File: config.mk
export PLATFORM = asap7
export DESIGN_NAME = id_stage
export DESIGN_NICKNAME = d
export VERILOG_FILES = /design/src/rtl/id_stage.sv
export SDC_FILE = /design/constraint.sdc
export NUM_CORES = 2
export LEC_CHECK = 0
export ABC_AREA = 1
export BUFFER_PORTS_ARGS = -buffer_cell BUFx2_ASAP7_75t_R
export CORE_ASPECT_RATIO = 1.4
export CORE_MARGIN = 1
export CORE_UTILIZATION = 60
export CORNER = BC
export CTS_BUF_LIST = BUFx16f_ASAP7_75t_R
export DETAILED_ROUTE_END_ITERATION = 7
export PLACE_DENSITY = 0.83
export SLEW_MARGIN = 10
export SYNTH_ARGS = -nofsm -noshare
export SYNTH_HDL_FRONTEND = slang
export SYNTH_SLANG_ARGS = --single-unit
File: constraint.sdc
# times in ps, capacitances in fF
create_clock -name clk -period 6190 [get_ports clk]
set_input_delay 309.5 -clock clk [delete_from_list [all_inputs] [get_ports clk]]
set_output_delay 309.5 -clock clk [all_outputs]
set_load 2 [all_outputs]
File: src/rtl/id_stage.sv
// Instruction decode stage: register file, busy scoreboard, decode of OP/OP-IMM,
// and a single-entry valid/ready output register toward execute.
module id_stage (
  input  logic        clk,
  input  logic        rst,
  input  logic        if_valid,
  input  logic [31:0] if_instr,
  output logic        if_ready,
  output logic        ex_valid,
  input  logic        ex_ready,
  output logic [31:0] ex_rs1_val,
  output logic [31:0] ex_rs2_val,
  output logic [2:0]  ex_funct3,
  output logic [11:0] ex_imm_i,
  output logic [4:0]  ex_rd,
  output logic        ex_op,
  output logic        ex_op_imm,
  output logic        ex_illegal,
  input  logic        wb_en,
  input  logic [4:0]  wb_rd,
  input  logic [31:0] wb_data,
  input  logic        flush
);

  localparam logic [6:0] OpcOp    = 7'b0110011;
  localparam logic [6:0] OpcOpImm = 7'b0010011;
  localparam logic [6:0] F7Zero   = 7'b0000000;
  localparam logic [6:0] F7Alt    = 7'b0100000;

  logic [31:0] rf_q [32];
  logic [31:0] busy_q, busy_d;
  logic        rst_done_q;

  logic        ex_valid_q;
  logic [31:0] ex_rs1_val_q, ex_rs2_val_q;
  logic [2:0]  ex_funct3_q;
  logic [11:0] ex_imm_i_q;
  logic [4:0]  ex_rd_q;
  logic        ex_op_q, ex_op_imm_q, ex_illegal_q;

  logic [6:0]  opcode, funct7;
  logic [2:0]  funct3;
  logic [4:0]  rs1, rs2, rd;
  logic [11:0] imm_i;
  logic        is_op, is_op_imm, illegal;
  logic [31:0] rs1_val, rs2_val;
  logic [31:0] wb_clr, busy_eff;
  logic        hazard, load;

  assign opcode    = if_instr[6:0];
  assign rd        = if_instr[11:7];
  assign funct3    = if_instr[14:12];
  assign rs1       = if_instr[19:15];
  assign rs2       = if_instr[24:20];
  assign funct7    = if_instr[31:25];
  assign imm_i     = if_instr[31:20];
  assign is_op     = (opcode == OpcOp);
  assign is_op_imm = (opcode == OpcOpImm);

  always_comb begin
    illegal = 1'b1;
    if (is_op) begin
      illegal = !((funct7 == F7Zero) ||
                  ((funct7 == F7Alt) && ((funct3 == 3'b000) || (funct3 == 3'b101))));
    end else if (is_op_imm) begin
      // Shift-immediate forms reuse imm[11:5] as a funct7 field.
      unique case (funct3)
        3'b001:  illegal = (funct7 != F7Zero);
        3'b101:  illegal = !((funct7 == F7Zero) || (funct7 == F7Alt));
        default: illegal = 1'b0;
      endcase
    end
  end

  always_comb begin
    rs1_val = '0;
    rs2_val = '0;
    if (rs1 != 5'd0) rs1_val = (wb_en && (wb_rd == rs1)) ? wb_data : rf_q[rs1];
    if (rs2 != 5'd0) rs2_val = (wb_en && (wb_rd == rs2)) ? wb_data : rf_q[rs2];
  end

  assign wb_clr   = wb_en ? (32'd1 << wb_rd) : 32'd0;
  assign busy_eff = busy_q & ~wb_clr;
  assign hazard   = !illegal &&
                    (busy_eff[rs1] || (is_op && busy_eff[rs2]) || busy_eff[rd]);

  assign if_ready = rst_done_q & !flush & !hazard & (!ex_valid_q | ex_ready);
  assign load     = if_valid & if_ready;

  always_comb begin
    busy_d = busy_q & ~wb_clr;
    if (flush && ex_valid_q && !ex_illegal_q) busy_d[ex_rd_q] = 1'b0;
    // A new claim on rd wins over a writeback retiring the same register.
    if (load && !illegal) busy_d[rd] = 1'b1;
    busy_d[0] = 1'b0;
  end

  always_ff @(posedge clk or posedge rst) begin
    if (rst) begin
      for (int i = 0; i < 32; i++) rf_q[i] <= '0;
    end else if (wb_en && (wb_rd != 5'd0)) begin
      rf_q[wb_rd] <= wb_data;
    end
  end

  always_ff @(posedge clk or posedge rst) begin
    if (rst) begin
      busy_q     <= '0;
      rst_done_q <= 1'b0;
    end else begin
      busy_q     <= busy_d;
      rst_done_q <= 1'b1;
    end
  end

  always_ff @(posedge clk or posedge rst) begin
    if (rst) begin
      ex_valid_q   <= 1'b0;
      ex_rs1_val_q <= '0;
      ex_rs2_val_q <= '0;
      ex_funct3_q  <= '0;
      ex_imm_i_q   <= '0;
      ex_rd_q      <= '0;
      ex_op_q      <= 1'b0;
      ex_op_imm_q  <= 1'b0;
      ex_illegal_q <= 1'b0;
    end else if (flush) begin
      ex_valid_q <= 1'b0;
    end else if (load) begin
      ex_valid_q   <= 1'b1;
      ex_rs1_val_q <= rs1_val;
      ex_rs2_val_q <= rs2_val;
      ex_funct3_q  <= funct3;
      ex_imm_i_q   <= imm_i;
      ex_rd_q      <= rd;
      ex_op_q      <= is_op;
      ex_op_imm_q  <= is_op_imm;
      ex_illegal_q <= illegal;
    end else if (ex_ready) begin
      ex_valid_q <= 1'b0;
    end
  end

  assign ex_valid   = ex_valid_q;
  assign ex_rs1_val = ex_rs1_val_q;
  assign ex_rs2_val = ex_rs2_val_q;
  assign ex_funct3  = ex_funct3_q;
  assign ex_imm_i   = ex_imm_i_q;
  assign ex_rd      = ex_rd_q;
  assign ex_op      = ex_op_q;
  assign ex_op_imm  = ex_op_imm_q;
  assign ex_illegal = ex_illegal_q;

endmodule

File: asap7_excerpts/config.mk
# Excerpt of asap7/config.mk
# A value set with ?= is a default, which the design's own settings replace.
export DONT_USE_CELLS          = *x1p*_ASAP7* *xp*_ASAP7*
export DONT_USE_CELLS          += SDF* ICG*
export IO_PLACER_H             ?= M4
export IO_PLACER_V             ?= M5
export PLACE_DENSITY ?= 0.60
export MIN_ROUTING_LAYER       ?= M2
export MIN_CLK_ROUTING_LAYER   ?= M4
export MAX_ROUTING_LAYER       ?= M7
File: asap7_excerpts/tech.lef
# Excerpt of asap7/lef/asap7_tech_1x_201209.lef
LAYER M1
  TYPE ROUTING ;
  DIRECTION VERTICAL ;
  PITCH 0.036 ;
  WIDTH 0.018 ;
END M1
LAYER M2
  TYPE ROUTING ;
  DIRECTION HORIZONTAL ;
  WIDTH 0.018 ;
  PITCH 0.045 0.036 ;
END M2
LAYER M3
  TYPE ROUTING ;
  DIRECTION VERTICAL ;
  PITCH 0.036 ;
  WIDTH 0.018 ;
END M3
LAYER M4
  TYPE ROUTING ;
  DIRECTION HORIZONTAL ;
  PITCH 0.048 ;
  WIDTH 0.024 ;
END M4
LAYER M5
  TYPE ROUTING ;
  DIRECTION VERTICAL ;
  PITCH 0.048 ;
  WIDTH 0.024 ;
END M5
LAYER M6
  TYPE ROUTING ;
  DIRECTION HORIZONTAL ;
  PITCH 0.064 ;
  WIDTH 0.032 ;
END M6
LAYER M7
  TYPE ROUTING ;
  DIRECTION VERTICAL ;
  PITCH 0.064 ;
  WIDTH 0.032 ;
  TYPE ROUTING ;
  DIRECTION VERTICAL ;
END M7
# Excerpt of asap7/lef/asap7sc7p5t_28_R_1x_220121a.lef
SITE asap7sc7p5t
  CLASS CORE ;
  SIZE 0.054 BY 0.270 ;
END asap7sc7p5t
File: asap7_excerpts/setRC.tcl
# Excerpt of asap7/setRC.tcl
# kohm/um and fF/um, for estimates until the routed wires are extracted.
set_layer_rc -layer M2 -resistance 4.62311E-02 -capacitance 1.84542E-01
set_layer_rc -layer M3 -resistance 3.63251E-02 -capacitance 1.53955E-01
set_layer_rc -layer M4 -resistance 2.03083E-02 -capacitance 1.89434E-01
set_layer_rc -layer M5 -resistance 1.93005E-02 -capacitance 1.71593E-01
set_layer_rc -layer M6 -resistance 1.18619E-02 -capacitance 1.76146E-01
set_layer_rc -layer M7 -resistance 1.25311E-02 -capacitance 1.47030E-01
set_wire_rc -signal -resistance 3.23151E-02 -capacitance 1.73323E-01
set_wire_rc -clock -resistance 5.13971E-02 -capacitance 1.44549E-01
File: asap7_excerpts/cells.lib
/* Parts of the Liberty data used for synthesis and timing (excerpt, values as in the source). It
   holds, for a selection of cell families, the type with the most instances after synthesis. It
   also covers part of the worst setup path after synthesis. Delay tables are given for some arcs of
   that path. The other tables are samples, cut to their first index points. All files have the
   units and conditions of the first. Other cells, attributes and tables are omitted. */
/* asap7/lib/NLDM/asap7sc7p5t_AO_RVT_FF_nldm_211120.lib.gz */
library (asap7sc7p5t_AO_RVT_FF_nldm_211120) {
  delay_model : table_lookup;
  capacitive_load_unit (1,ff);
  leakage_power_unit : "1pW";
  time_unit : "1ps";
  voltage_unit : "1V";
  input_threshold_pct_fall : 50;
  input_threshold_pct_rise : 50;
  nom_temperature : 0;
  nom_voltage : 0.77;
  output_threshold_pct_fall : 50;
  output_threshold_pct_rise : 50;
  slew_lower_threshold_pct_fall : 10;
  slew_lower_threshold_pct_rise : 10;
  slew_upper_threshold_pct_fall : 90;
  slew_upper_threshold_pct_rise : 90;
  operating_conditions (PVT_0P77V_0C) {
    process : 1;
    temperature : 0;
    voltage : 0.77;
  }
  cell (AO21x1_ASAP7_75t_R) {
    area : 0.08748;
    leakage_power () {
      value : 82.0151;
    }
    pin (Y) {
      direction : output;
      function : "(A1 * A2) + (B)";
    }
    pin (A1) {
      direction : input;
      capacitance : 0.620008;
      rise_capacitance : 0.620008;
      fall_capacitance : 0.611597;
    }
    pin (A2) {
      direction : input;
      capacitance : 0.634173;
      rise_capacitance : 0.634173;
      fall_capacitance : 0.634001;
    }
    pin (B) {
      direction : input;
      capacitance : 0.634463;
      rise_capacitance : 0.626818;
      fall_capacitance : 0.634463;
    }
  }
}
/* asap7/lib/NLDM/asap7sc7p5t_INVBUF_RVT_FF_nldm_220122.lib.gz */
library (asap7sc7p5t_INVBUF_RVT_FF_nldm_211120) {
  lu_table_template (delay_template_7x7_x1) {
    variable_1 : input_net_transition;
    variable_2 : total_output_net_capacitance;
  }
  cell (BUFx2_ASAP7_75t_R) {
    area : 0.0729;
    pin (Y) {
      direction : output;
      function : "A";
      timing () {
        related_pin : "A";
        timing_sense : positive_unate;
        timing_type : combinational;
        cell_rise (delay_template_7x7_x1) {
          index_1 ("5, 10, 20, 40, 80, 160, 320");
          index_2 ("1.44, 2.88, 5.76, 11.52, 23.04, 46.08, 92.16");
          values ( \
            "12.833, 15.1458, 19.2469, 27.0069, 42.2618, 72.6543, 133.354", \
            "14.375, 16.6819, 20.7855, 28.5441, 43.7948, 74.1835, 134.892", \
            "17.1077, 19.4002, 23.4934, 31.2509, 46.5124, 76.8973, 137.61", \
            "20.8177, 23.184, 27.2907, 35.1222, 50.3904, 80.7705, 141.482", \
            "25.6039, 28.1015, 32.3042, 40.0777, 55.4388, 85.8452, 146.558", \
            "31.6728, 34.398, 38.8072, 46.5747, 61.8341, 92.0182, 152.527", \
            "38.4882, 41.6179, 46.4592, 54.3858, 69.8277, 100.137, 160.306" \
          );
        }
      }
    }
    pin (A) {
      direction : input;
      capacitance : 0.577042;
      rise_capacitance : 0.577042;
      fall_capacitance : 0.576706;
    }
  }
  cell (INVx1_ASAP7_75t_R) {
    area : 0.04374;
    leakage_power () {
      value : 32.6162;
    }
    pin (Y) {
      direction : output;
      function : "!A";
    }
    pin (A) {
      direction : input;
      capacitance : 0.683716;
      rise_capacitance : 0.683678;
      fall_capacitance : 0.683716;
    }
  }
  cell (INVx3_ASAP7_75t_R) {
    area : 0.0729;
    pin (Y) {
      direction : output;
      function : "!A";
      timing () {
        related_pin : "A";
        timing_sense : negative_unate;
        timing_type : combinational;
        cell_rise (delay_template_7x7_x1) {
          index_1 ("5, 10, 20, 40, 80, 160, 320");
          index_2 ("1.44, 2.88, 5.76, 11.52, 23.04, 46.08, 92.16");
          values ( \
            "4.33433, 5.65107, 8.23892, 13.3623, 23.5217, 43.7981, 84.3737", \
            "5.52383, 7.24391, 9.95335, 15.153, 25.1597, 45.4934, 86.1484", \
            "7.22276, 9.47072, 13.0249, 18.538, 28.7518, 48.9035, 89.4119", \
            "9.57215, 12.661, 17.4437, 24.6843, 35.7871, 55.9873, 96.3347", \
            "12.9264, 17.0005, 23.4641, 32.9358, 47.7739, 70.1984, 110.854", \
            "17.9092, 23.2924, 31.8372, 44.9038, 64.3855, 94.2093, 139.247", \
            "25.3584, 32.4478, 43.6872, 61.1956, 87.5443, 127.245, 186.824" \
          );
        }
      }
    }
    pin (A) {
      direction : input;
      capacitance : 1.95945;
      rise_capacitance : 1.95867;
      fall_capacitance : 1.95945;
    }
  }
}
/* asap7/lib/NLDM/asap7sc7p5t_SIMPLE_RVT_FF_nldm_211120.lib.gz */
library (asap7sc7p5t_SIMPLE_RVT_FF_nldm_250407) {
  cell (NOR2x1_ASAP7_75t_R) {
    area : 0.08748;
    cell_leakage_power : 45.8729;
    leakage_power () {
      value : 45.8729;
    }
    pin (Y) {
      direction : output;
      function : "(!A * !B)";
    }
    pin (A) {
      direction : input;
      capacitance : 1.08944;
      rise_capacitance : 1.05275;
      fall_capacitance : 1.08944;
    }
    pin (B) {
      direction : input;
      capacitance : 1.10419;
      rise_capacitance : 1.10419;
      fall_capacitance : 1.10223;
    }
  }
}
/* asap7/lib/NLDM/asap7sc7p5t_SEQ_RVT_FF_nldm_220123.lib */
library (asap7sc7p5t_SEQ_RVT_FF_nldm_220123) {
  power_lut_template (passive_power_template_7x1) {
    variable_1 : input_transition_time;
  }
  cell (DFFASRHQNx1_ASAP7_75t_R) {
    area : 0.37908;
    leakage_power () {
      value : 190.671;
    }
    pin (QN) {
      direction : output;
      function : "IQN";
    }
    pin (CLK) {
      direction : input;
      capacitance : 0.503152;
      rise_capacitance : 0.503152;
      fall_capacitance : 0.502958;
      internal_power () {
        when : "(!D * !RESETN * !SETN * !QN)";
        rise_power (passive_power_template_7x1) {
          index_1 ("5, 10, 20");
          values ( \
            "0.3345, 0.32966, 0.324972" \
          );
        }
      }
    }
    pin (D) {
      direction : input;
      capacitance : 0.623429;
      rise_capacitance : 0.623429;
      fall_capacitance : 0.620511;
    }
    pin (RESETN) {
      direction : input;
      capacitance : 0.802909;
      rise_capacitance : 0.802909;
      fall_capacitance : 0.800303;
    }
    pin (SETN) {
      direction : input;
      capacitance : 1.16446;
      rise_capacitance : 1.16211;
      fall_capacitance : 1.16446;
    }
    ff (IQN,IQNN) {
      clear : "!SETN";
      clocked_on : "CLK";
      next_state : "!D";
      preset : "!RESETN";
    }
  }
}
-- Yosys cells after proc, flatten, opt, wreduce, memory -nomap -nowiden
Index checks and enable logic that the tools add are counted.
- magnitude comparators: 10
- eq/ne operators: 7
- shift operators: 1
- muxes and demuxes: 32
- bitwise operators: 14
- reductions and logical operators: 32
- operator list (cell ; number):
    1024-bit bitwise mux ; 1
    32-bit two-way mux ; 12
    32-bit binary-select mux with 5-bit select ; 2
    32-bit demux with 5-bit select ; 1
    32-bit AND ; 2
    32-bit inverter ; 2
    32-bit bitwise OR ; 1
    1-bit by 5-bit << shifter with 32-bit output (first input constant) ; 1
    5-bit by 6-bit < comparator with 1-bit output (second input constant) ; 4
    6-bit greater-or-equal comparator (second input constant) ; 3
    5-bit inverter with 6-bit output ; 3
    1-bit binary-select mux with 5-bit select ; 3
    5-bit nonzero test ; 3
    7-bit by 6-bit equality test with 1-bit output (second input constant) ; 2
    1-bit logical AND ; 12
    1-bit demux with 5-bit select ; 2
    5-bit equality test ; 2
    5-bit by 1-bit greater-or-equal comparator with 1-bit output (second input constant) ; 2
    1-bit two-way mux ; 10
    7-bit by 5-bit equality test with 1-bit output (second input constant) ; 1
    1-bit logical NOT ; 7
    7-bit logical NOT ; 1
    7-bit nonzero test ; 1
    6-bit by 1-bit < comparator with 1-bit output (second input constant) ; 1
    other kinds (10) ; 17
- register bits after elaboration: 1144
- output and inout bits: 89
- word-level logic and storage cells: 139

-- Depth between registers and ports, before layout
- depth in word-level cells: 16
- depth in mapped cells: 19

-- Least setup slack after synthesis
No wires, ideal clock.
- kind: in2out
- start point: in wb_rd[2]
- end point: out if_ready
- arrival time: 537.1 ps
- data required time: 5880.5 ps
- slack: 5343.4 ps
- stages on the path: 16
- path through: BUFx3 > INVx3 > AND3x1 > BUFx2 > NAND2x2 > NAND2x1 > INVx1 > NAND2x1 > AOI21x1 > NOR2x1 > AOI21x1 > OAI21x1 > NAND3x1 > AOI21x1 > BUFx3 > BUFx2
- word-level cells in the longest chain between the ends: 13
- elaborated cells between the ends (all ways): 17
- classes of those cells: 1 x shift; 7 x mux; 4 x bitwise; 5 x reduce/logical
- ends and longest elaborated chain (element ; line ; source):
    start, declared ; 20 ; input logic [4:0] wb_rd,
    1-bit by 5-bit << shifter with 32-bit output * ; 82 ; assign wb_clr = wb_en ? (32'd1 << wb_rd) : 32'd0;
    32-bit two-way mux * ; 82 ;
    32-bit inverter * ; 83 ; assign busy_eff = busy_q & ~wb_clr;
    32-bit AND * ; 83 ;
    1-bit binary-select mux with 5-bit select ; 85 ; (busy_eff[rs1] || (is_op && busy_eff[rs2]) || busy_eff[rd]);
    1-bit two-way mux (not written as such) ; 85 ;
    1-bit logical AND ; 85 ;
    1-bit logical OR ; 85 ;
    1-bit logical OR * ; 85 ;
    1-bit logical AND * ; 84 ; assign hazard = !illegal &&
    1-bit logical NOT * ; 87 ; assign if_ready = rst_done_q & !flush & !hazard & (!ex_valid_q | ex_ready);
    1-bit AND * (2 in series) ; 87 ;
    end, declared ; 8 ; output logic if_ready,
Mark *: on every way between the ends. The rest lies on a longest branch, timed or not. The select of a mux whose other input is x is not followed.

-- Worst setup path after layout
- start point: in if_instr[16]
- end point: out if_ready
- word-level cells in the longest chain between the ends: 8
- ends and longest elaborated chain (element ; line ; source):
    start, declared ; 7 ; input logic [31:0] if_instr,
    1-bit binary-select mux with 5-bit select ; 85 ;
    1-bit two-way mux (not written as such) ; 85 ;
    1-bit logical OR (2 in series) ; 85 ;
    1-bit logical AND ; 84 ;
    1-bit logical NOT ; 87 ;
    1-bit AND (2 in series) ; 87 ;
Every way passes these cells. The select of a mux whose other input is x is not followed.

-- Use of the excerpt's cells after synthesis
- cells by type (cell type ; number ; total area (um^2)):
    AO21x1 ; 1547 ; 135.332
    DFFASRHQNx1 ; 1112 ; 421.537
    NOR2x1 ; 832 ; 72.783
    INVx1 ; 832 ; 36.392
    BUFx2 ; 680 ; 49.572
    INVx3 ; 1 ; 0.073
    other types (33) ; 2609 ; 295.289
    total ; 7613 ; 1010.977

-- Cell delays on the worst setup path before layout
No wires, ideal clock.
- kind: in2out
- arrival at the input port: 309.5 ps
- arcs (cell type ; timing arc ; transitions ; input transition (ps) ; fanout ; output load (fF) ; arc delay (ps) ; arrival at the output (ps)):
    BUFx3 ; A -> Y ; fall -> fall ; 0.0 ; 7 ; 9.68 ; 18.2 ; 327.7
    INVx3 ; A -> Y ; fall -> rise ; 19.0 ; 5 ; 5.87 ; 12.8 ; 340.5
    AND3x1 ; B -> Y ; rise -> rise ; 16.1 ; 1 ; 0.58 ; 18.3 ; 358.8
    BUFx2 ; A -> Y ; rise -> rise ; 8.5 ; 4 ; 5.45 ; 19.9 ; 378.7
    NAND2x2 ; B -> Y ; rise -> fall ; 19.1 ; 2 ; 1.66 ; 7.9 ; 386.6
    NAND2x1 ; B -> Y ; fall -> rise ; 9.9 ; 3 ; 2.49 ; 12.8 ; 399.4
    INVx1 ; A -> Y ; rise -> fall ; 20.1 ; 2 ; 2.16 ; 12.3 ; 411.7
    NAND2x1 ; B -> Y ; fall -> rise ; 15.2 ; 1 ; 1.22 ; 10.7 ; 422.4
    AOI21x1 ; A1 -> Y ; rise -> fall ; 16.0 ; 1 ; 1.10 ; 9.8 ; 432.2
    NOR2x1 ; B -> Y ; fall -> rise ; 16.3 ; 1 ; 1.22 ; 10.2 ; 442.5
    AOI21x1 ; A1 -> Y ; rise -> fall ; 13.2 ; 1 ; 1.22 ; 9.5 ; 452.0
    OAI21x1 ; A1 -> Y ; fall -> rise ; 13.5 ; 1 ; 1.42 ; 12.0 ; 463.9
    NAND3x1 ; A -> Y ; rise -> fall ; 15.5 ; 2 ; 1.75 ; 10.0 ; 473.9
    AOI21x1 ; A2 -> Y ; fall -> rise ; 14.5 ; 1 ; 0.69 ; 9.5 ; 483.4
    BUFx3 ; A -> Y ; rise -> rise ; 11.7 ; 8 ; 6.77 ; 19.1 ; 502.5
    BUFx2 ; A -> Y ; rise -> rise ; 16.7 ; 10 ; 14.75 ; 34.6 ; 537.1
- arrival time: 537.1 ps
- data required time: 5880.5 ps
- slack: 5343.4 ps

==> results by stage <==
STA:
- Dividing the final minimum period by the clock period gives 0.189.
- The worst-case clock skew is 10.3 ps.
- The post-layout minimum cycle time is 1169 ps.
- The number of hold-slack violations in the final timing report was 0.
- For the pin with the worst max-slew slack, the measured transition is 391 ps.
- Setup repair after global routing left no endpoint under its margin.
- For this run, the top clock speed supported by timing is 0.855 GHz.
- The max-slew violation total from the final report is 64.
- The final-layout setup total negative slack is 0 ps.
- Setup violations remaining at the end of the flow were counted as 0.
- The worst-case headroom to the max-slew limit is -0.221.

Die:
- Measured along the y axis, the die boundary spans 50.6 µm.
- The die boundary width is 36.7 µm.
- The initial core utilization is 0.604.
- The number of cell rows is 179.
- The placeable core region is 1670 µm².
- The die covers 1860 µm².
- 164 I/O pins were placed.

Worst setup path:
- The delay of the slowest critical-path stage is 119 ps.
- The worst setup path startpoint is if_instr[16].
- At the worst endpoint, the required time is 5881 ps.
- The setup check on the worst reg-to-reg path leaves a slack of 5696 ps.
- The most critical setup path has its endpoint at if_ready.
- The critical register-to-register path startpoint is busy_q[4].
- The critical path's most frequent cell is NOR2x1.
- Along the worst path, the maximum fanout reaches 62.
- The type of origin of the critical path is an input pin.
- At the worst endpoint, the arrival time is 860 ps.
- The critical path goes through BUFx2 -> BUFx6f -> NOR2x2 -> INVx2 -> NOR2x1 -> NOR2x1 -> AOI21x1 -> NOR2x1 -> AOI21x1 -> NOR2x1 -> NAND3x1 -> AOI21x1 -> BUFx3 -> BUFx2.
- The critical path is of the input pin to output pin type.
- The critical path endpoint category is an output pin.
- The endpoint identified for the worst register-to-register timing path is ex_rs2_val[23].
- Among all stages on the critical path, the largest delay is contributed by INVx2.
- The worst register-to-register path has a depth of 14.

Run status:
- The flow ran to the end, but the final reports show violations.
- The checks that failed: max-slew violations.

Global route:
- The global-route track usage on M4 is 0.0738.
- The layer with the highest usage is M2.
- The via count of the first global-routing pass is 68.9k.
- The largest net degree at the start of global routing is 135.
- For this run the aggregate overflow at the end of global routing stands at 0.
- The global routing M2 resource utilization is 0.410.
- The M3 global-route usage is 0.405.
- The first-pass GRT wire length is 43.6 mm.
- The total routing usage reported by global routing is 0.192.

Clock tree:
- The post-CTS setup-driven buffer insertion count is 0.
- The maximum clock path buffer count is 3.
- The clock tree from TritonCTS is done.
- The maximum level of the CTS H-tree is 2.
- The tree is rooted in a BUFx16f.
- The number of clock buffers added by TritonCTS is 52.
- Once the clock tree was built, the resizer swapped 0 gates to a different size.
- The clock-pin slew reported for the worst setup and hold paths after clock tree synthesis is 15 ps.
- The source-to-sink clock delay at the later pin of the worst-skew pair is 77 ps.
- The cts-stage hold buffer count is 0.
- The TritonCTS sink count is 1112.

Placement:
- At the end of routability-driven placement, the weighted congestion stood at 0.618.
- Including well taps, the total number of placed cells is 8723.
- The area after detailed placement is 1040 µm².
- Port buffering added 163 buffers.
- Summed over all nets, the half-perimeter wirelength after detailed placement is 17.3 mm.

Route:
- In the routed design, unresolved DRC markers number 0.
- The overall via count from detail_route is 80.1k.
- The final layout contains routed wiring with a total length of 30.7 mm.
- For this run, the detailed router's first-pass iteration total came to 6.
- The via count normalized by instance count is 9.08.
- After detailed routing, the average wire length per cell comes to 3.48 µm.
- The number of design-rule violations left by the first detailed-router iteration is 2983.
- The count of nets left with antenna violations after detail routing is 0.

Power and ir drop:
- IR analysis of the VDD net gives a maximum drop of 0.391 mV.
- The leakage power is 472 nW.
- The power density over cell area is 719 nW/µm².

Logic synthesis:
- Averaged over all synthesized cells, the footprint is 0.133 µm².
- The number of flip-flops and latches in the synthesized netlist is 1112.
- The post-synthesis async set-or-reset flop share is 1.00.
- For this run, the number of Yosys warnings is 1.
- The proportion of synthesized chip area in sequential cells is 0.417.
- The cell area that synthesis handed to floorplanning was 1010 µm².
- Synthesis produced a netlist whose cell count is 7613.
- In the synthesized netlist the dominant register cell turns out to be DFFASRHQNx1.
- The distinct cell type count of the synthesized netlist is 39.

Layout:
- The number of nets in the finished design is 8405.
- Counting the fill cells in the layout gives 8253.
- Summing all non-filler instances in the final layout gives an area of 1060 µm².
- The library cells used most frequently in the layout, excluding fill and tap cells, are 1547 x AO21x1, 1113 x TIEHIx1, 1112 x DFFASRHQNx1, 822 x INVx1, 816 x NOR2x1.
- Compared with the post-synthesis result, the final layout area differs by 5.32%.
- The non-filler instance count after layout is 8819.
- The multi-input combinational cell area is 502 µm².
- The most common cell after layout, fill and taps aside is AO21x1.
- The diode insertion count for antenna repair is 0.
- At the end of the flow the core is filled with cells to 0.637.
- The register area is 422 µm².
- Of the cells placed in the final design, the portion with a size suffix greater than 1 is 0.151.

Flow run:
- The tool flagged a number of max-cap violations equal to 0.

Hold path:
- The classification of the worst-slack hold path is register to register.
## cell usage after synthesis, drive strengths merged (98+ instances only)
cell,count,area share
NAND2,717,0.062
OA21,723,0.073
NAND3,98,0.016
OA211,102,0.012
INV,839,0.036
AO21,1547,0.13
AOI21,172,0.020
DFFASRHQN,1112,0.42
OAI21,191,0.022
NOR2,835,0.072
BUF,709,0.052
AOI221,101,0.020
AO221,332,0.048
## worst max-delay path: cells and delay by family
family | cells | cell delay (ps)
compound gates | 3 | 32
simple gates | 6 | 175
buf+inv | 5 | 271
## metal layers
layer / vias to the layer above / wire length [µm] / part of all wire
M6: 2 / 51 / 0.0017
M1: 26100 / - / -
M2: 42700 / 7380 / 0.24
M7: - / 4 / 0.00013
M4: 1135 / 6650 / 0.22
M5: 47 / 1530 / 0.050
M3: 10100 / 15100 / 0.49
## through the flow
step	total power [mW]	hold WS, ps	worst slack, ps
after floorplan	0.573	37.0	3727
after global placement	0.579	38.0	5053
after detailed placement	0.583	38.2	5052
after CTS	0.758	38.3	5052
after global routing	0.780	39.1	5018
final	0.766	38.3	5021
## kinds of logic after synthesis
group | synth area share
AOI/OAI and AO/OA | 0.338
and+or+nand+nor | 0.155
buffers and inverters | 0.0884
DFF | 0.417
xor gates and xnor gates | 0.00159
other | 0.0000433
## layout make-up
| class | instances | share of cell area |
|---|---|---|
| Clock inverter | 42 | 0.00286 |
| Inverter | 839 | 0.0349 |
| Sequential cell | 1112 | 0.396 |
| Clock buffer | 53 | 0.0160 |
| Tie cell | 1113 | 0.0457 |
| Multi-Input combinational cell | 4952 | 0.472 |
| Timing Repair Buffer | 260 | 0.0208 |
| Tap cell | 448 | 0.0123 |
## flip-flops by register name (all words and copies together), names as in the netlist
signal and flops:
rf_q 992, busy_q 31, ex_rd 5, ex_illegal 1, ex_rs2_val 32, ex_op_imm 1
ex_imm_i 12, ex_rs1_val 32, ex_op 1, ex_funct3 3, rst_done_q 1, ex_valid 1
## worst min-delay path by stage
stage | depth (start not counted) | startpoint | end
5_1_grt | 1 | ex_rs1_val[25] | ex_rs1_val[25]
4_1_cts | 1 | ex_funct3[2] | ex_funct3[2]
3_5_place_dp | 1 | ex_funct3[2] | ex_funct3[2]
2_1_floorplan | 1 | ex_funct3[0] | ex_funct3[0]
3_3_place_gp | 1 | ex_imm_i[9] | ex_imm_i[9]
6_report | 1 | ex_funct3[1] | ex_funct3[1]
## where the power goes
group / switching, mW / internal (mW) / total (mW) / leakage, nW
clock network: 0.0989 / 0.0817 / 0.181 / 19.3
logic: 0.125 / 0.112 / 0.237 / 322
registers: 0.0428 / 0.304 / 0.347 / 131
Power figures use the tool's default switching activity.
